The PDK used here is ASAP7 with modified .lib files: the timing, capacitance and power values were changed, while the .lef, .gds and wire RC files are unchanged. All results below are for the modified .lib, and differ from what the original PDK gives.

[config.mk]
export PLATFORM = asap7
export DESIGN_NAME = uart_rx_fsm_flat
export DESIGN_NICKNAME = d
export VERILOG_FILES = /design/src/rtl/uart_rx_fsm_if.sv /design/src/rtl/uart_rx_fsm.sv /design/src/flat_wrapper.sv
export SDC_FILE = /design/constraint.sdc
export NUM_CORES = 1
export LEC_CHECK = 0
export BUFFER_PORTS_ARGS = -buffer_cell BUFx2_ASAP7_75t_R
export CELL_PAD_IN_SITES_DETAIL_PLACEMENT = 0
export CELL_PAD_IN_SITES_GLOBAL_PLACEMENT = 1
export CORE_MARGIN = 2
export CORE_UTILIZATION = 52
export CORNER = TC
export CTS_CLUSTER_DIAMETER = 30
export DETAILED_ROUTE_END_ITERATION = 6
export PLACE_DENSITY = 0.84
export SLEW_MARGIN = 0
export SYNTH_ARGS = -nofsm -noshare
export SYNTH_HDL_FRONTEND = slang
export SYNTH_SLANG_ARGS = --single-unit
export TC_NLDM_LIB_FILES = /design/modified/asap7sc7p5t_AO_RVT_TT_nldm_211120.lib /design/modified/asap7sc7p5t_INVBUF_RVT_TT_nldm_220122.lib /design/modified/asap7sc7p5t_OA_RVT_TT_nldm_211120.lib /design/modified/asap7sc7p5t_SIMPLE_RVT_TT_nldm_211120.lib /design/modified/asap7sc7p5t_SEQ_RVT_TT_nldm_220123.lib
[constraint.sdc]
# times in ps, capacitances in fF
create_clock -name clk -period 810 [get_ports clk]
set_input_delay 81 -clock clk [delete_from_list [all_inputs] [get_ports clk]]
set_output_delay 81 -clock clk [all_outputs]
set_load 1 [all_outputs]
[src/rtl/uart_rx_fsm_if.sv]
// uart_rx_fsm_if: serial input and received-character outputs of the UART receiver
interface uart_rx_fsm_if #(
    parameter int DATA_BW = 8
);
    logic               tick;
    logic               RX;
    logic [DATA_BW-1:0] data_out;
    logic               valid;
    logic               frame_err;
    logic               parity_err;
    logic               busy;

    modport master (
        output tick, RX,
        input  data_out, valid, frame_err, parity_err, busy
    );

    modport slave (
        input  tick, RX,
        output data_out, valid, frame_err, parity_err, busy
    );
endinterface

[src/rtl/uart_rx_fsm.sv]
// uart_rx_fsm: oversampled UART receiver for {start, data LSB-first, [parity], stop, stop}; UART_RX_PARITY_EN adds even parity
module uart_rx_fsm #(
    parameter int DATA_BW     = 8,
    parameter int DATA_BW_BIT = 4,
    parameter int OVS         = 16,
    parameter int OVS_BIT     = 4
) (
    input logic          clk,
    input logic          rst,
    uart_rx_fsm_if.slave bus
);
`ifdef UART_RX_PARITY_EN
    typedef enum logic [2:0] {IDLE, START, DATA, PARITY, STOP_1, STOP_2} state_t;
    localparam state_t AFTER_DATA = PARITY;
`else
    typedef enum logic [2:0] {IDLE, START, DATA, STOP_1, STOP_2} state_t;
    localparam state_t AFTER_DATA = STOP_1;
`endif

    localparam logic [OVS_BIT-1:0]     MID_START = OVS_BIT'(OVS / 2 - 1);
    localparam logic [OVS_BIT-1:0]     MID_BIT   = OVS_BIT'(OVS - 1);
    localparam logic [DATA_BW_BIT-1:0] LAST_BIT  = DATA_BW_BIT'(DATA_BW - 1);

    state_t               state;
    logic [OVS_BIT-1:0]     ovs_cnt;
    logic [DATA_BW_BIT-1:0] bit_cnt;
    logic [DATA_BW-1:0]     shift;
    logic [DATA_BW-1:0]     data_out;
    logic                   ferr;
    logic                   valid;
    logic                   frame_err;
    logic                   busy;
    logic                   rx_m;
    logic                   rx_s;
    logic                   rx_d;
    logic                   fall;
    logic                   mid;
`ifdef UART_RX_PARITY_EN
    logic                   perr;
    logic                   parity_err;
`endif

    assign fall = rx_d & ~rx_s;
    assign mid  = bus.tick && ovs_cnt == MID_BIT;

    // two-flop synchronizer plus one delay stage for start-edge detection
    always_ff @(posedge clk or negedge rst) begin
        if (!rst) begin
            rx_m <= 1'b1;
            rx_s <= 1'b1;
            rx_d <= 1'b1;
        end else begin
            rx_m <= bus.RX;
            rx_s <= rx_m;
            rx_d <= rx_s;
        end
    end

    // frame FSM; counters restart on every state change, outputs are registered
    always_ff @(posedge clk or negedge rst) begin
        if (!rst) begin
            state     <= IDLE;
            ovs_cnt   <= '0;
            bit_cnt   <= '0;
            shift     <= '0;
            ferr      <= 1'b0;
            data_out  <= '0;
            valid     <= 1'b0;
            frame_err <= 1'b0;
            busy      <= 1'b0;
`ifdef UART_RX_PARITY_EN
            perr       <= 1'b0;
            parity_err <= 1'b0;
`endif
        end else begin
            valid <= 1'b0;
            case (state)
                IDLE: begin
                    ovs_cnt <= '0;
                    bit_cnt <= '0;
                    ferr    <= 1'b0;
                    busy    <= fall;
                    state   <= fall ? START : IDLE;
`ifdef UART_RX_PARITY_EN
                    perr <= 1'b0;
`endif
                end
                START: begin
                    if (bus.tick && ovs_cnt == MID_START) begin
                        ovs_cnt <= '0;
                        state   <= rx_s ? IDLE : DATA;
                        busy    <= ~rx_s;
                    end else if (bus.tick) begin
                        ovs_cnt <= ovs_cnt + 1'b1;
                    end
                end
                DATA: begin
                    if (mid) begin
                        shift   <= {rx_s, shift[DATA_BW-1:1]};
                        ovs_cnt <= '0;
                        bit_cnt <= (bit_cnt == LAST_BIT) ? '0 : bit_cnt + 1'b1;
                        state   <= (bit_cnt == LAST_BIT) ? AFTER_DATA : DATA;
                    end else if (bus.tick) begin
                        ovs_cnt <= ovs_cnt + 1'b1;
                    end
                end
`ifdef UART_RX_PARITY_EN
                PARITY: begin
                    if (mid) begin
                        perr    <= rx_s ^ (^shift);
                        ovs_cnt <= '0;
                        state   <= STOP_1;
                    end else if (bus.tick) begin
                        ovs_cnt <= ovs_cnt + 1'b1;
                    end
                end
`endif
                STOP_1: begin
                    if (mid) begin
                        ferr    <= ferr | ~rx_s;
                        ovs_cnt <= '0;
                        state   <= STOP_2;
                    end else if (bus.tick) begin
                        ovs_cnt <= ovs_cnt + 1'b1;
                    end
                end
                STOP_2: begin
                    if (mid) begin
                        data_out  <= shift;
                        frame_err <= ferr | ~rx_s;
                        valid     <= 1'b1;
                        busy      <= 1'b0;
                        ovs_cnt   <= '0;
                        state     <= IDLE;
`ifdef UART_RX_PARITY_EN
                        parity_err <= perr;
`endif
                    end else if (bus.tick) begin
                        ovs_cnt <= ovs_cnt + 1'b1;
                    end
                end
                default: begin
                    state   <= IDLE;
                    ovs_cnt <= '0;
                    bit_cnt <= '0;
                    busy    <= 1'b0;
                end
            endcase
        end
    end

    assign bus.data_out  = data_out;
    assign bus.valid     = valid;
    assign bus.frame_err = frame_err;
    assign bus.busy      = busy;
`ifdef UART_RX_PARITY_EN
    assign bus.parity_err = parity_err;
`else
    assign bus.parity_err = 1'b0;
`endif
endmodule

[src/flat_wrapper.sv]
// flat-port wrapper written by rule: the top's interface ports become plain ports
module uart_rx_fsm_flat 
#(
    parameter int DATA_BW     = 8,
    parameter int DATA_BW_BIT = 4,
    parameter int OVS         = 16,
    parameter int OVS_BIT     = 4
)
  (clk, rst, bus_tick, bus_RX, bus_data_out, bus_valid, bus_frame_err, bus_parity_err, bus_busy);
  uart_rx_fsm_if #(.DATA_BW(DATA_BW)) bus_i ();
  input logic clk;
  input logic rst;
  input wire logic [$bits(bus_i.tick)-1:0] bus_tick;
  input wire logic [$bits(bus_i.RX)-1:0] bus_RX;
  output wire logic [$bits(bus_i.data_out)-1:0] bus_data_out;
  output wire logic [$bits(bus_i.valid)-1:0] bus_valid;
  output wire logic [$bits(bus_i.frame_err)-1:0] bus_frame_err;
  output wire logic [$bits(bus_i.parity_err)-1:0] bus_parity_err;
  output wire logic [$bits(bus_i.busy)-1:0] bus_busy;
  assign bus_i.tick = bus_tick;
  assign bus_i.RX = bus_RX;
  assign bus_data_out = bus_i.data_out;
  assign bus_valid = bus_i.valid;
  assign bus_frame_err = bus_i.frame_err;
  assign bus_parity_err = bus_i.parity_err;
  assign bus_busy = bus_i.busy;
  uart_rx_fsm #(.DATA_BW(DATA_BW), .DATA_BW_BIT(DATA_BW_BIT), .OVS(OVS), .OVS_BIT(OVS_BIT)) u_core (.clk(clk), .rst(rst), .bus(bus_i));
endmodule
[asap7_excerpts/config.mk]
# Excerpt of asap7/config.mk
# A value set with ?= is a default, which the design's own settings replace.
export DONT_USE_CELLS          = *x1p*_ASAP7* *xp*_ASAP7*
export DONT_USE_CELLS          += SDF* ICG*
export MIN_ROUTING_LAYER       ?= M2
export MIN_CLK_ROUTING_LAYER   ?= M4
export MAX_ROUTING_LAYER       ?= M7
[asap7_excerpts/tech.lef]
# Excerpt of asap7/lef/asap7_tech_1x_201209.lef
LAYER M2
  TYPE ROUTING ;
  DIRECTION HORIZONTAL ;
  WIDTH 0.018 ;
  PITCH 0.045 0.036 ;
END M2
LAYER M3
  TYPE ROUTING ;
  DIRECTION VERTICAL ;
  PITCH 0.036 ;
  WIDTH 0.018 ;
END M3
LAYER M4
  TYPE ROUTING ;
  DIRECTION HORIZONTAL ;
  PITCH 0.048 ;
  WIDTH 0.024 ;
END M4
LAYER M5
  TYPE ROUTING ;
  DIRECTION VERTICAL ;
  PITCH 0.048 ;
  WIDTH 0.024 ;
END M5
LAYER M6
  TYPE ROUTING ;
  DIRECTION HORIZONTAL ;
  PITCH 0.064 ;
  WIDTH 0.032 ;
END M6
LAYER M7
  TYPE ROUTING ;
  DIRECTION VERTICAL ;
  PITCH 0.064 ;
  WIDTH 0.032 ;
  TYPE ROUTING ;
  DIRECTION VERTICAL ;
END M7
# Excerpt of asap7/lef/asap7sc7p5t_28_R_1x_220121a.lef
SITE asap7sc7p5t
  CLASS CORE ;
  SIZE 0.054 BY 0.270 ;
END asap7sc7p5t
[asap7_excerpts/setRC.tcl]
# Excerpt of asap7/setRC.tcl
# kohm/um and fF/um, for estimates until the routed wires are extracted.
set_layer_rc -layer M2 -resistance 4.62311E-02 -capacitance 1.84542E-01
set_layer_rc -layer M3 -resistance 3.63251E-02 -capacitance 1.53955E-01
set_layer_rc -layer M4 -resistance 2.03083E-02 -capacitance 1.89434E-01
set_layer_rc -layer M5 -resistance 1.93005E-02 -capacitance 1.71593E-01
set_layer_rc -layer M6 -resistance 1.18619E-02 -capacitance 1.76146E-01
set_layer_rc -layer M7 -resistance 1.25311E-02 -capacitance 1.47030E-01
set_wire_rc -signal -resistance 3.23151E-02 -capacitance 1.73323E-01
set_wire_rc -clock -resistance 5.13971E-02 -capacitance 1.44549E-01
[asap7_excerpts/modified/cells.lib]
/* modified .lib (not the original values) */
/* An excerpt, not the whole library; the values are the modified ones that the flow read. It holds,
   for a selection of cell families, the type with the most instances after synthesis (run 1). It
   also covers part of the worst setup path after layout (run 1). Delay tables are given for some
   arcs of that path, cut to the rows and columns near its slews and loads. The other tables are
   samples, cut to their first index points. Units and nominal conditions, the same in each file,
   are given once. Everything else is left out. */
/* /design/modified/asap7sc7p5t_AO_RVT_TT_nldm_211120.lib (modified) */
library (asap7sc7p5t_AO_RVT_TT_nldm_211120) {
  delay_model : table_lookup;
  capacitive_load_unit (1,ff);
  leakage_power_unit : "1pW";
  time_unit : "1ps";
  voltage_unit : "1V";
  nom_voltage : 0.7;
  lu_table_template (delay_template_7x7_x1) {
    variable_1 : input_net_transition;
    variable_2 : total_output_net_capacitance;
  }
  power_lut_template (power_template_7x7_x1) {
    variable_1 : input_transition_time;
    variable_2 : total_output_net_capacitance;
  }
  cell (AOI21x1_ASAP7_75t_R) {
    area : 0.11664;
    leakage_power () {
      value : 215.83;
    }
    pin (Y) {
      direction : output;
      function : "(!A1 * !B) + (!A2 * !B)";
      timing () {
        related_pin : "A2";
        timing_sense : negative_unate;
        timing_type : combinational;
        cell_rise (delay_template_7x7_x1) {
          index_1 ("40, 80, 160");
          index_2 ("0.36, 0.72, 1.44");
          values ( \
            "14.8906, 16.7926, 20.2883", \
            "19.0423, 21.5861, 25.9505", \
            "24.828, 28.1232, 33.865" \
          );
        }
      }
      internal_power () {
        related_pin : "B";
        when : "(!A1 * !A2)";
        rise_power (power_template_7x7_x1) {
          index_1 ("5, 10, 20");
          index_2 ("0.36, 0.72");
          values ( \
            "0.281559, 0.28594", \
            "0.275182, 0.280631", \
            "0.274892, 0.274824" \
          );
        }
      }
    }
    pin (A1) {
      direction : input;
      capacitance : 1.57978;
    }
    pin (A2) {
      direction : input;
      capacitance : 1.36787;
    }
    pin (B) {
      direction : input;
      capacitance : 1.61081;
    }
  }
}
/* /design/modified/asap7sc7p5t_INVBUF_RVT_TT_nldm_220122.lib (modified) */
library (asap7sc7p5t_INVBUF_RVT_TT_nldm_211120) {
  lu_table_template (delay_template_7x7_x1) {
    variable_1 : input_net_transition;
    variable_2 : total_output_net_capacitance;
  }
  cell (BUFx2_ASAP7_75t_R) {
    area : 0.0729;
    leakage_power () {
      value : 117.326;
    }
    pin (Y) {
      direction : output;
      function : "A";
      timing () {
        related_pin : "A";
        timing_sense : positive_unate;
        timing_type : combinational;
        cell_rise (delay_template_7x7_x1) {
          index_1 ("5, 10");
          index_2 ("1.44, 2.88, 5.76");
          values ( \
            "18.1674, 21.7244, 28.134", \
            "20.0745, 23.5567, 30.0838" \
          );
        }
      }
    }
    pin (A) {
      direction : input;
      capacitance : 0.523593;
    }
  }
  cell (INVx1_ASAP7_75t_R) {
    area : 0.04374;
    leakage_power () {
      value : 69.576;
    }
    pin (Y) {
      direction : output;
      function : "!A";
      timing () {
        related_pin : "A";
        timing_sense : negative_unate;
        timing_type : combinational;
        cell_fall (delay_template_7x7_x1) {
          index_1 ("80, 160");
          index_2 ("5.76, 11.52");
          values ( \
            "49.0282, 70.7576", \
            "66.2774, 95.8144" \
          );
        }
      }
    }
    pin (A) {
      direction : input;
      capacitance : 0.712917;
    }
  }
}
/* /design/modified/asap7sc7p5t_OA_RVT_TT_nldm_211120.lib (modified) */
library (asap7sc7p5t_OA_RVT_TT_nldm_211120) {
  lu_table_template (delay_template_7x7_x1) {
    variable_1 : input_net_transition;
    variable_2 : total_output_net_capacitance;
  }
  cell (OA21x2_ASAP7_75t_R) {
    area : 0.10206;
    leakage_power () {
      value : 259.62;
    }
    pin (Y) {
      direction : output;
      function : "(A1 * B) + (A2 * B)";
      timing () {
        related_pin : "A1";
        timing_sense : positive_unate;
        timing_type : combinational;
        cell_rise (delay_template_7x7_x1) {
          index_1 ("5, 10, 20");
          index_2 ("1.44, 2.88");
          values ( \
            "19.3521, 22.7357", \
            "20.7475, 24.1287", \
            "23.7846, 27.1145" \
          );
        }
      }
    }
    pin (A1) {
      direction : input;
      capacitance : 0.538043;
    }
    pin (A2) {
      direction : input;
      capacitance : 0.567344;
    }
    pin (B) {
      direction : input;
      capacitance : 0.555474;
    }
  }
}
/* /design/modified/asap7sc7p5t_SIMPLE_RVT_TT_nldm_211120.lib (modified) */
library (asap7sc7p5t_SIMPLE_RVT_TT_nldm_211120) {
  lu_table_template (delay_template_7x7_x1) {
    variable_1 : input_net_transition;
    variable_2 : total_output_net_capacitance;
  }
  power_lut_template (power_template_7x7_x1) {
    variable_1 : input_transition_time;
    variable_2 : total_output_net_capacitance;
  }
  cell (AND3x1_ASAP7_75t_R) {
    area : 0.08748;
    leakage_power () {
      value : 82.6232;
    }
    pin (Y) {
      direction : output;
      function : "(A * B * C)";
      timing () {
        related_pin : "A";
        timing_sense : positive_unate;
        timing_type : combinational;
        cell_rise (delay_template_7x7_x1) {
          index_1 ("5, 10, 20");
          index_2 ("0.72, 1.44, 2.88");
          values ( \
            "19.4938, 22.8602, 28.6172", \
            "20.6471, 24.0555, 29.7465", \
            "23.1979, 26.5084, 32.2554" \
          );
        }
      }
      internal_power () {
        related_pin : "C";
        rise_power (power_template_7x7_x1) {
          index_1 ("5, 10, 20");
          index_2 ("0.72, 1.44, 2.88");
          values ( \
            "0.103842, 0.108372, 0.11324", \
            "0.100427, 0.104749, 0.109647", \
            "0.0953928, 0.0993143, 0.101747" \
          );
        }
      }
    }
    pin (A) {
      direction : input;
      capacitance : 0.731296;
    }
    pin (B) {
      direction : input;
      capacitance : 0.685739;
    }
    pin (C) {
      direction : input;
      capacitance : 0.68484;
    }
  }
  cell (NAND2x1_ASAP7_75t_R) {
    area : 0.08748;
    leakage_power () {
      value : 89.4108;
    }
    pin (Y) {
      direction : output;
      function : "(!A) + (!B)";
      timing () {
        related_pin : "A";
        timing_sense : negative_unate;
        timing_type : combinational;
        cell_rise (delay_template_7x7_x1) {
          index_1 ("5, 10");
          index_2 ("0.72, 1.44");
          values ( \
            "7.26397, 9.33891", \
            "8.46475, 10.6078" \
          );
        }
      }
    }
    pin (A) {
      direction : input;
      capacitance : 1.03969;
    }
    pin (B) {
      direction : input;
      capacitance : 1.03985;
    }
  }
  cell (NOR2x1_ASAP7_75t_R) {
    area : 0.08748;
    leakage_power () {
      value : 89.4485;
    }
    pin (Y) {
      direction : output;
      function : "(!A * !B)";
      timing () {
        related_pin : "A";
        timing_sense : negative_unate;
        timing_type : combinational;
        cell_rise (delay_template_7x7_x1) {
          index_1 ("5, 10");
          index_2 ("0.72, 1.44");
          values ( \
            "11.2054, 14.5927", \
            "13.0207, 16.4348" \
          );
        }
      }
    }
    pin (A) {
      direction : input;
      capacitance : 1.38188;
    }
    pin (B) {
      direction : input;
      capacitance : 1.40371;
    }
  }
  cell (OR3x1_ASAP7_75t_R) {
    area : 0.08748;
    leakage_power () {
      value : 145.216;
    }
    pin (Y) {
      direction : output;
      function : "(A) + (B) + (C)";
    }
    pin (A) {
      direction : input;
      capacitance : 0.579679;
    }
    pin (B) {
      direction : input;
      capacitance : 0.542001;
    }
    pin (C) {
      direction : input;
      capacitance : 0.542281;
    }
  }
  cell (OR4x1_ASAP7_75t_R) {
    area : 0.10206;
    pin (Y) {
      direction : output;
      function : "(A) + (B) + (C) + (D)";
      timing () {
        related_pin : "B";
        timing_sense : positive_unate;
        timing_type : combinational;
        cell_fall (delay_template_7x7_x1) {
          index_1 ("20, 40, 80, 160");
          index_2 ("11.52, 23.04, 46.08");
          values ( \
            "90.0054, 133.027, 218.196", \
            "95.2619, 138.254, 223.455", \
            "104.539, 147.574, 232.778", \
            "118.333, 161.968, 247.251" \
          );
        }
      }
    }
    pin (A) {
      direction : input;
      capacitance : 0.584252;
    }
    pin (B) {
      direction : input;
      capacitance : 0.540818;
    }
    pin (C) {
      direction : input;
      capacitance : 0.536821;
    }
    pin (D) {
      direction : input;
      capacitance : 0.555887;
    }
  }
  cell (TIEHIx1_ASAP7_75t_R) {
    area : 0.04374;
    leakage_power () {
      value : 0.859296;
    }
    pin (H) {
      direction : output;
      function : "1";
    }
  }
  cell (XNOR2x2_ASAP7_75t_R) {
    area : 0.16038;
    leakage_power () {
      value : 189.23;
    }
    pin (Y) {
      direction : output;
      function : "(A * B) + (!A * !B)";
      timing () {
        related_pin : "A";
        timing_sense : positive_unate;
        timing_type : combinational;
        when : "B";
        cell_rise (delay_template_7x7_x1) {
          index_1 ("5, 10");
          index_2 ("1.44, 2.88");
          values ( \
            "21.0035, 24.5481", \
            "22.1109, 25.655" \
          );
        }
      }
    }
    pin (A) {
      direction : input;
      capacitance : 0.992108;
    }
    pin (B) {
      direction : input;
      capacitance : 0.959155;
    }
  }
}
/* /design/modified/asap7sc7p5t_SEQ_RVT_TT_nldm_220123.lib (modified) */
library (asap7sc7p5t_SEQ_RVT_TT_nldm_220123) {
  lu_table_template (delay_template_7x7) {
    variable_1 : input_net_transition;
    variable_2 : total_output_net_capacitance;
  }
  power_lut_template (passive_power_template_7x1) {
    variable_1 : input_transition_time;
  }
  cell (DFFASRHQNx1_ASAP7_75t_R) {
    area : 0.37908;
    leakage_power () {
      value : 441.489;
    }
    pin (QN) {
      direction : output;
      function : "IQN";
      timing () {
        related_pin : "CLK";
        timing_sense : non_unate;
        timing_type : rising_edge;
        cell_rise (delay_template_7x7) {
          index_1 ("20, 40, 80, 160");
          index_2 ("5.76, 11.52, 23.04, 46.08");
          values ( \
            "93.4587, 120.431, 171.321, 272.704", \
            "99.6504, 126.596, 177.66, 278.707", \
            "108.422, 135.387, 186.418, 287.664", \
            "120.34, 147.25, 198.287, 299.333" \
          );
        }
      }
    }
    pin (CLK) {
      direction : input;
      capacitance : 0.671204;
      internal_power () {
        when : "(!D * !RESETN * !SETN * !QN)";
        rise_power (passive_power_template_7x1) {
          index_1 ("5, 10, 20");
          values ( \
            "0.267014, 0.264108, 0.259228" \
          );
        }
      }
    }
    pin (D) {
      direction : input;
      capacitance : 0.814435;
    }
    pin (RESETN) {
      direction : input;
      capacitance : 1.0727;
    }
    pin (SETN) {
      direction : input;
      capacitance : 1.5652;
    }
    ff (IQN,IQNN) {
      clear : "!SETN";
      clocked_on : "CLK";
      next_state : "!D";
      preset : "!RESETN";
    }
  }
}
# results with the modified .lib
## The excerpt's cells in the synthesized netlist (run 1)

Instances and area:

| library cell | count | area of all instances (um^2) |
|---|---|---|
| DFFASRHQNx1 | 34 | 12.889 |
| INVx1 | 24 | 1.050 |
| AOI21x1 | 18 | 2.100 |
| AND3x1 | 15 | 1.312 |
| BUFx2 | 6 | 0.437 |
| XNOR2x2 | 4 | 0.642 |
| OR3x1 | 4 | 0.350 |
| OA21x2 | 3 | 0.306 |
| OR4x1 | 3 | 0.306 |
| NAND2x1 | 3 | 0.262 |
| NOR2x1 | 3 | 0.262 |
| TIEHIx1 | 1 | 0.044 |
| other types (19) | 47 | 5.176 |
| all cells | 165 | 25.136 |

## Worst setup path after layout (run 1), arc by arc

Loads are pin plus wire capacitance. Wire resistance can move a delay away from a plain table lookup.

| start of the path | value |
|---|---|
| kind | register to register |
| launch clock arrival | 58.7 ps |

Arcs:

| library cell | timing arc | transitions | wire delay to the input (ps) | input transition (ps) | fanout | output load (fF) | arc delay (ps) |
|---|---|---|---|---|---|---|---|
| DFFASRHQNx1 | CLK -> QN | rise -> rise | 0.0 | 43.1 | 17 | 13.28 | 134.3 |
| INVx1 | A -> Y | rise -> fall | 1.5 | 145.8 | 8 | 6.18 | 65.1 |
| OR4x1 | B -> Y | fall -> fall | 0.2 | 77.8 | 8 | 12.14 | 105.0 |
| AOI21x1 | A2 -> Y | fall -> rise | 2.2 | 108.7 | 1 | 1.09 | 26.4 |

| at the end point | value |
|---|---|
| arrival time | 393.4 ps |
| data required time | 846.7 ps |
| setup slack | 453.3 ps |

# results with the modified .lib
==> results of run 1 <==
==> logic make-up after synthesis <==
group                     after synthesis  synth area share, %
and+or+nand+nor                        57                21.98
AOI/OAI and AO/OA                      34                15.78
DFF                                    34                51.28
buffers and inverters                  34                8.063
xor gates and xnor gates                4                2.552
other                                   2               0.3480
==> synth_stat cells (all sizes together) <==
master | n | share of area, %
NAND2 | 4 | 1.6
OA211 | 2 | 0.93
AO21 | 3 | 1.0
AND3 | 15 | 5.2
AOI21 | 18 | 8.4
NOR2 | 3 | 1.0
TIEHI | 1 | 0.17
AOI211 | 1 | 0.70
AND4 | 11 | 4.5
AO22 | 1 | 0.52
AO32 | 2 | 0.93
DFFASRHQN | 34 | 51
OR5 | 2 | 0.93
OR4 | 4 | 1.7
XNOR2 | 4 | 2.6
AO221 | 1 | 0.58
AND2 | 7 | 2.4
NOR3 | 1 | 0.64
OR3 | 4 | 1.4
AND5 | 4 | 1.9
OA22 | 1 | 0.58
BUF | 10 | 3.9
INV | 24 | 4.2
OR2 | 2 | 0.70
TIELO | 1 | 0.17
OAI21 | 2 | 0.93
OA21 | 3 | 1.2
==> layout by cell type (no fill, tap or decap), drive strengths merged <==
master     synthesis  final
DFFASRHQN         34     34
TIEHI              1     34
INV               24     27
BUF               10     19
AOI21             18     18
AND3              15     15
AND4              11     11
AND2               7      7
XNOR2              4      4
OR3                4      4
AND5               4      4
NAND2              4      4
OR4                4      4
NOR2               3      3
AO21               3      3
OA21               3      3
OR2                2      2
OAI21              2      2
AO32               2      2
OR5                2      2
OA211              2      2
AOI211             1      1
AO221              1      1
NOR3               1      1
OA22               1      1
AO22               1      1
TIELO              1      1
==> worst register-to-register path, delay by kind of cell, from the launching register on <==
kind            cells  stage delay [ps]
buf+inv             1               67
compound gates      1               29
simple gates        1              105
flops               1              134
==> flip-flops by register name, indices dropped and copies added (netlist names) <==
signal	flops
u_core.bus.valid	1
u_core.bit_cnt	4
u_core.state	3
u_core.rx_d	1
u_core.bus.frame_err	1
u_core.bus.busy	1
u_core.ovs_cnt	4
u_core.shift	8
u_core.bus.data_out	8
u_core.ferr	1
u_core.rx_m	1
u_core.rx_s	1
==> per-layer routing <==
metal	GRT usage (%)	vias up
M7	0	-
M6	0	0
M5	1.493	0
M4	1.650	13
M3	8.029	81
M2	10.37	933
M1	-	624
==> metrics by stage <==
stage | util, % | instance area (um^2) | cells | power (mW)
floorplan | - | 26.58 | 198 | 0.04577
global placement | 60.66 | 28.08 | 252 | 0.04773
detailed placement | 60.66 | 28.08 | 252 | 0.04786
CTS | 61.83 | 28.62 | 260 | 0.07916
global route | 61.83 | 28.62 | 260 | 0.08112
finish | 61.83 | 28.62 | 260 | 0.07860
==> how the worst max path moves through the flow <==
stage | endpoint | start | depth (start not counted) | slack (ps)
after global routing | u_core.shift[0] | u_core.state[0] | 3 | 443
after detailed placement | u_core.shift[4] | u_core.state[0] | 3 | 462
after floorplan | u_core.shift[1] | u_core.ovs_cnt[1] | 5 | 511
after global placement | u_core.shift[5] | bus_tick | 5 | 468
after CTS | u_core.shift[3] | u_core.state[0] | 3 | 455
final | u_core.shift[3] | u_core.state[0] | 3 | 453
==> power by group through the flow <==
stage	Sequential, mW	Combinational, mW	Clock, mW
2_1_floorplan	0.0388	0.00696	0
3_3_place_gp	0.0396	0.00812	0
3_5_place_dp	0.0396	0.00821	0
4_1_cts	0.0382	0.00823	0.0327
5_1_grt	0.0383	0.00870	0.0342
6_report	0.0382	0.00827	0.0321
==> final cells by class <==
| cell class | count | area, um^2 | area share (%) |
|---|---|---|---|
| tie | 35 | 1.531 | 5.349 |
| tap | 50 | 1.458 | 5.094 |
| timing repair buffer | 14 | 1.021 | 3.566 |
| inverter | 24 | 1.050 | 3.668 |
| multi-input combinational | 95 | 10.13 | 35.41 |
| clock inverter | 3 | 0.1750 | 0.6113 |
| clock buffer | 5 | 0.3645 | 1.274 |
| sequential | 34 | 12.89 | 45.03 |
==> results.json, run 1 <==
{
  "status": "completed",
  "critPathMaxFanout": 17,
  "io_pins": 16,
  "leakagePower_nw": 26.33,
  "grt_pass1_vias": 1418,
  "htreeDepth": 2,
  "setup_viol": 0,
  "fill_cells": 241,
  "yosysWarnings": 1,
  "fin_setup_tns_ps": 0,
  "via_per_inst": 6.350,
  "r2r_end": "u_core.shift[3]",
  "grt_max_degree": 35,
  "ys_seq_elements": 34,
  "clockRootBuffer": "BUFx2",
  "cellInternalPower_mw": 0.05056,
  "powerDensity_nw_per_um2": 2746,
  "die_h_um": 10.95,
  "synth_cell_types": 31,
  "slowest_delay_ps": 134,
  "wirelength_um": 433,
  "clkLatencyLatePin_ps": 59,
  "hpwlAfterDp_um": 307.7,
  "clkSinkCount": 34,
  "min-delay-path-class": "in2reg",
  "max_slew_margin_pct": 29.28,
  "wl_m3_um": 212,
  "worstMarginPinSlew_ps": 226.3,
  "clock_skew_ps": 5.615,
  "critical_path_arrival_ps": 393,
  "numCtsBuffers": 5,
  "min-delay-start": "bus_RX",
  "start_util_pct": 54.30,
  "port_buffers": 14,
  "p_switching_mw": 0.02801,
  "pre_cts_ws_ps": 462.4,
  "die_w_um": 10.95,
  "cts_setup_buffers": 0,
  "clk_pin_slew_ps": 43,
  "ctsResizeCount": 0,
  "rows": 25,
  "wl_m2_um": 175,
  "rsz0062_at_grt": "no",
  "hold_path_depth": 1,
  "swShare_pct": 35.64,
  "drc": 0,
  "sequentialPowerShare_pct": 48.6,
  "drt_iter0_drc": 61,
  "ir_worst_vdd_mv": 0.7718,
  "r2r_cells": 3,
  "drv_cap": 0,
  "min_period_ps": 356.7,
  "top_layer": "M5",
  "clockPowerShare_pct": 40.9,
  "nets": 213,
  "path_delay_family": "flip-flops",
  "start_kind": "flop",
  "crit_path_cell_trace": "INVx1, OR4x1, AOI21x1",
  "yosysSeqAreaShare_pct": 51.28,
  "cts-hold-fix-buffers": 0,
  "fin_ws_ps": 453.3,
  "power_frac_comb_pct": 10.5,
  "worst-setup-path-type": "reg2reg",
  "crit_required_ps": 847,
  "fp.dieArea_um2": 119.9,
  "wl_m4_um": 33,
  "cts.path.max_buffers": 2,
  "layout-drive-gt1-share_pct": 20.00,
  "holdWs_ps": 13.08,
  "cts_tree": "built",
  "synth_cells": 165,
  "finalHoldViolCount": 0,
  "ant_nets": 0,
  "r2r_slack_ps": 453,
  "grt_use_total_pct": 4.409,
  "n_antenna_cell": 0,
  "grt_pass1_wl_um": 705,
  "setup.worst_path.end_class": "flop",
  "vias": 1651,
  "final_max_slew_viol_count": 0,
  "area_growth_pct": 13.86,
  "slowest_stage": "DFFASRHQNx1",
  "hold_end": "u_core.rx_m",
  "wl_per_cell_um": 1.665,
  "period_share_pct": 44.03,
  "reg2reg_from": "u_core.state[0]",
  "gr-total-overflow": 0,
  "path_buf_inv": 1,
  "syn-cell-area_um2": 25.14,
  "gp_congestion": 0.5137,
  "synth_area_per_cell_um2": 0.1523,
  "fmax_mhz": 2804,
  "core_um2": 46.29,
  "first_pass_iters": 2
}
Note: power is estimated with default switching activity, not from simulation.
==> run 2, diff against run 1 <==
CORE_UTILIZATION = 44   (was 52)
PLACE_DENSITY = 0.76   (was 0.84)
clock period = 300 ps   (was 810 ps; I/O delays follow)
# results with the modified .lib
==> results.json, run 2 (same netlist as run 1, synthesis figures left out) <==
{
  "status": "completed",
  "area_growth_pct": 19.90,
  "crit_required_ps": 357,
  "ant_nets": 0,
  "wl_per_cell_um": 1.664,
  "setup_viol": 0,
  "swShare_pct": 35.53,
  "n_antenna_cell": 0,
  "grt_max_degree": 25,
  "min-delay-path-class": "in2async",
  "via_per_inst": 6.111,
  "htreeDepth": 2,
  "setup.worst_path.end_class": "flop",
  "hpwlAfterDp_um": 349.7,
  "worstMarginPinSlew_ps": 157.5,
  "wl_m4_um": 32,
  "fin_setup_tns_ps": 0,
  "die_h_um": 11.56,
  "core_um2": 54.72,
  "ir_worst_vdd_mv": 2.243,
  "mostFrequentLayoutCells": "DFFASRHQNx1 (34), TIEHIx1 (34), INVx1 (24)",
  "fin_cells": 280,
  "rsz0062_at_grt": "no",
  "wl_m3_um": 243,
  "critical_path_arrival_ps": 348,
  "holdWs_ps": 5.629,
  "fp.dieArea_um2": 133.6,
  "die_w_um": 11.56,
  "cts_setup_buffers": 0,
  "grt_pass1_vias": 1576,
  "cellInternalPower_mw": 0.1388,
  "reg.largest.list": "u_core.bus.data_out (8), u_core.shift (8)",
  "powerDensity_nw_per_um2": 7144,
  "drc": 0,
  "r2r_cells": 6,
  "reg2reg_from": "u_core.ovs_cnt[1]",
  "final_max_slew_viol_count": 0,
  "wirelength_um": 466,
  "finalHoldViolCount": 0,
  "worst-setup-path-type": "reg2reg",
  "gp_congestion": 0.5363,
  "fmax_mhz": 3436,
  "vias": 1711,
  "grt_pass1_wl_um": 766,
  "clkSinkCount": 34,
  "period_share_pct": 97.01,
  "port_buffers": 14,
  "grt_use_total_pct": 4.340,
  "critPathMaxFanout": 10,
  "drt_iter0_drc": 53,
  "gr-total-overflow": 0,
  "power_frac_comb_pct": 12.7,
  "sequentialPowerShare_pct": 47.0,
  "clkLatencyLatePin_ps": 59,
  "nets": 230,
  "max_slew_margin_pct": 50.78,
  "rows": 27,
  "min_period_ps": 291.0,
  "clk_pin_slew_ps": 46,
  "r2r_end": "u_core.shift[1]",
  "start_util_pct": 45.94,
  "wl_m2_um": 180,
  "clockRootBuffer": "BUFx2",
  "r2r_slack_ps": 9,
  "cts_tree": "built",
  "layout-drive-gt1-share_pct": 26.11,
  "numCtsBuffers": 5,
  "clock_skew_ps": 6.031,
  "start_kind": "flop",
  "first_pass_iters": 4,
  "p_switching_mw": 0.07649,
  "io_pins": 16,
  "drv_cap": 0,
  "clockPowerShare_pct": 40.2,
  "leakagePower_nw": 28.68,
  "place_inst": 269,
  "cts.path.max_buffers": 2,
  "total_power_mw": 0.2153
}
-- run 2: cell types whose count changed in the layout (fill, tap and decap cells not counted) --
cell | previous run | this run
BUFx2 | 19 | 23
BUFx3 | 0 | 13
INVx1 | 25 | 24
INVx3 | 1 | 0
INVx4 | 0 | 1
-- run 2: power groups by stage --
stage / Combinational (mW) / Clock [mW] / Sequential, mW
3_3_place_gp: 0.0260 / 0 / 0.105
3_5_place_dp: 0.0262 / 0 / 0.105
5_1_grt: 0.0287 / 0.0931 / 0.101
2_1_floorplan: 0.0188 / 0 / 0.105
6_report: 0.0274 / 0.0866 / 0.101
4_1_cts: 0.0274 / 0.0882 / 0.101
-- run 2: per-stage QoR --
step / worst slack, ps / area [um^2] / utilization, %
3_3_place_gp: 19.34 / 29.34 / 53.61
6_report: 8.978 / 30.14 / 55.08
5_1_grt: 1.372 / 30.14 / 55.08
4_1_cts: 9.240 / 30.14 / 55.08
2_1_floorplan: 1.050 / 26.58 / -
3_5_place_dp: 15.61 / 29.34 / 53.61
-- run 2: per-layer routing --
metal / vias up / global-route usage [%] / part of all wire (%)
M2: 955 / 9.288 / 39
M5: 0 / 1.061 / 2.1
M3: 84 / 9.036 / 52
M6: 0 / 0 / 0
M4: 15 / 1.653 / 6.9
M7: - / 0 / 0
M1: 657 / - / -
-- run 2: worst max-delay path, stage by stage, from the launching register on --
cell	delay, ps
DFFASRHQNx1	76
BUFx3	29
NOR2x1	25
AND4x1	63
BUFx3	45
AND4x1	35
AOI21x1	12
-- run 2: area by class of cell --
class / count / area (um^2)
fill: 303 / 24.58
sequential: 34 / 12.89
multi-input combinational: 95 / 10.13
timing repair buffer: 31 / 2.449
tap: 54 / 1.575
tie: 35 / 1.531
inverter: 24 / 1.050
clock buffer: 5 / 0.3645
clock inverter: 2 / 0.1458
-- run 2: repair_timing --
action	in CTS	in global routing
gates resized for setup	0	0
hold endpoints to repair	21	0
hold buffers	4	0
-- run 2: worst max-delay path by stage --
stage | from | to | slack [ps]
after floorplan | u_core.ovs_cnt[1] | u_core.shift[1] | 1
after global placement | u_core.ovs_cnt[2] | u_core.shift[7] | 19
after detailed placement | u_core.ovs_cnt[2] | u_core.shift[1] | 16
after CTS | u_core.ovs_cnt[1] | u_core.shift[2] | 9
after global routing | u_core.ovs_cnt[1] | u_core.shift[1] | 1
final | u_core.ovs_cnt[1] | u_core.shift[1] | 9
==> run 3, diff against run 2 <==
ABC_AREA = 1   (was default)
CELL_PAD_IN_SITES_DETAIL_PLACEMENT = 1   (was 0)
CELL_PAD_IN_SITES_GLOBAL_PLACEMENT = 2   (was 1)
CORE_MARGIN = default   (was 2)
CORE_UTILIZATION = 36   (was 44)
PLACE_DENSITY = 0.75   (was 0.76)
# results with the modified .lib
==> results.json, run 3 <==
{
  "ys_seq_elements": 34,
  "worst-setup-path-type": "reg2reg",
  "io_pins": 16,
  "setup.worst_path.end_class": "flop",
  "synth_cell_types": 21,
  "gr-total-overflow": 0,
  "drt_iter0_drc": 36,
  "worstMarginPinSlew_ps": 148.8,
  "reg.largest.list": "u_core.bus.data_out (8), u_core.shift (8)",
  "die_h_um": 10.86,
  "cts.path.max_buffers": 2,
  "grt_max_degree": 23,
  "synth_top_area_cell": "DFFASRHQNx1",
  "via_per_inst": 5.119,
  "synth_area_per_cell_um2": 0.1371,
  "grt_use_total_pct": 5.083,
  "core_um2": 76.05,
  "final_max_slew_viol_count": 0,
  "clock_skew_ps": 7.305,
  "yosysSeqAreaShare_pct": 45.64,
  "setup_viol": 0,
  "critical_path_arrival_ps": 309,
  "gr-usage-m2_pct": 12.29,
  "grt_use_m4_pct": 1.805,
  "layout-drive-gt1-share_pct": 16.67,
  "yosys-top-cells-count": "NAND2x1 (59), INVx1 (45), DFFASRHQNx1 (34)",
  "busiest_layer": "M2",
  "yosysWarnings": 1,
  "synthTopCellsByArea": "DFFASRHQNx1 (46%), NAND2x1 (18%), OAI21x1 (9.1%), INVx1 (7.0%), NAND3x1 (6.8%)",
  "vias": 1679,
  "ant_nets": 0,
  "fp.dieArea_um2": 117.9,
  "crit_required_ps": 337,
  "cts_setup_buffers": 0,
  "start_util_pct": 37.14,
  "numCtsBuffers": 5,
  "min-delay-path-class": "in2async",
  "yosysMostFrequentCell": "NAND2x1",
  "cts_tree": "built",
  "ir_worst_vdd_mv": 2.698,
  "finalHoldViolCount": 0,
  "gp_congestion": 0.5318,
  "fin_setup_tns_ps": 0,
  "synth_cells": 206,
  "total_power_mw": 0.4375,
  "wirelength_um": 445,
  "async_flop_share_pct": 100.0,
  "rows": 32,
  "start_kind": "flop",
  "grt_util_m3_pct": 9.336,
  "hpwlAfterDp_um": 335.8,
  "syn-cell-area_um2": 28.24,
  "period_share_pct": 90.59,
  "wl_per_cell_um": 1.357,
  "grt_pass1_wl_um": 788,
  "yosysTopAreaCellShare_pct": 45.64,
  "status": "completed",
  "powerDensity_nw_per_um2": 13200,
  "clk_pin_slew_ps": 47,
  "grt_pass1_vias": 1729,
  "fmax_mhz": 3680,
  "die_w_um": 10.86,
  "leakagePower_nw": 27.27,
  "clkLatencyLatePin_ps": 60,
  "holdWs_ps": 0.3288,
  "n_antenna_cell": 0,
  "drv_cap": 0,
  "critPathMaxFanout": 14,
  "min_period_ps": 271.8,
  "nets": 268,
  "mostFrequentLayoutCell": "NAND2x1",
  "clkSinkCount": 34,
  "port_buffers": 14,
  "clockRootBuffer": "BUFx2",
  "ctsResizeCount": 0,
  "first_pass_iters": 3,
  "ys.flop_type": "DFFASRHQNx1",
  "mostFrequentLayoutCells": "NAND2x1 (59), INVx1 (45), DFFASRHQNx1 (34), TIEHIx1 (34), BUFx2 (24)",
  "htreeDepth": 2,
  "max_slew_margin_pct": 53.50,
  "area_growth_pct": 17.35,
  "rsz0062_at_grt": "no",
  "drc": 0
}
-- run 3: routing by layer --
layer,vias up,wire [um]
M1,683,-
M2,945,201
M3,37,211
M4,14,20
M5,0,11
M6,0,0
M7,-,0
-- run 3: kinds of logic after synthesis --
kind of cell,Yosys count,synth area share (%)
AO/OA/AOI/OAI,30,11.87
other,2,0.3098
XOR/XNOR,1,0.5679
AND/OR/NAND/NOR,83,30.92
buffers and inverters,56,10.69
flip-flops,34,45.64
-- run 3: timing repair --
item                                    in CTS  in global routing
endpoints found under the setup margin       0                  0
endpoints found under the hold margin       20                  0
hold buffers                                 5                  0
-- run 3: area by class of cell --
class | count | area (um^2)
multi-input cells | 114 | 12.25
tie cells | 35 | 1.531
repair buffers | 22 | 1.706
well taps | 64 | 1.866
flip-flops and latches | 34 | 12.89
fillers | 508 | 42.91
inverters | 52 | 2.391
clock buffers | 5 | 0.3645
clock inverters | 2 | 0.1458
-- run 3: path summary, 6_finish.rpt --
kind	slack [ps]	end	startpoint	depth (start not counted)
worst min register to register	53	u_core.rx_s	u_core.rx_m	1
min in group clk	14	u_core.ovs_cnt[0]	bus_tick	5
worst min-delay path	0.3	u_core.ovs_cnt[3]	rst	2
max in group asynchronous	204	u_core.ferr	rst	3
worst max register to register	28	u_core.shift[6]	u_core.state[1]	6
worst max-delay path	28	u_core.shift[6]	u_core.state[1]	6
-- run 3: power by group --
part | internal [mW] | switching [mW]
Sequential | 0.124 | 0.0271
Clock | 0.0291 | 0.0595
Combinational | 0.0769 | 0.121
-- run 3: through the flow --
stage / utilization [%] / cells / setup WS [ps] / instance area (um^2)
2_1_floorplan: - / 239 / 41.46 / 29.68
3_3_place_gp: 42.43 / 316 / 35.63 / 32.27
3_5_place_dp: 42.43 / 316 / 35.46 / 32.27
4_1_cts: 43.58 / 328 / 29.81 / 33.14
5_1_grt: 43.58 / 328 / 18.74 / 33.14
6_report: 43.58 / 328 / 28.23 / 33.14
-- run 3: worst max-delay path: stages, from the launching register on --
cell and delay, ps:
DFFASRHQNx1 100, INVx2 31, NAND3x2 26, INVx2 31
NAND2x2 35, NAND2x1 13, OAI21x1 9
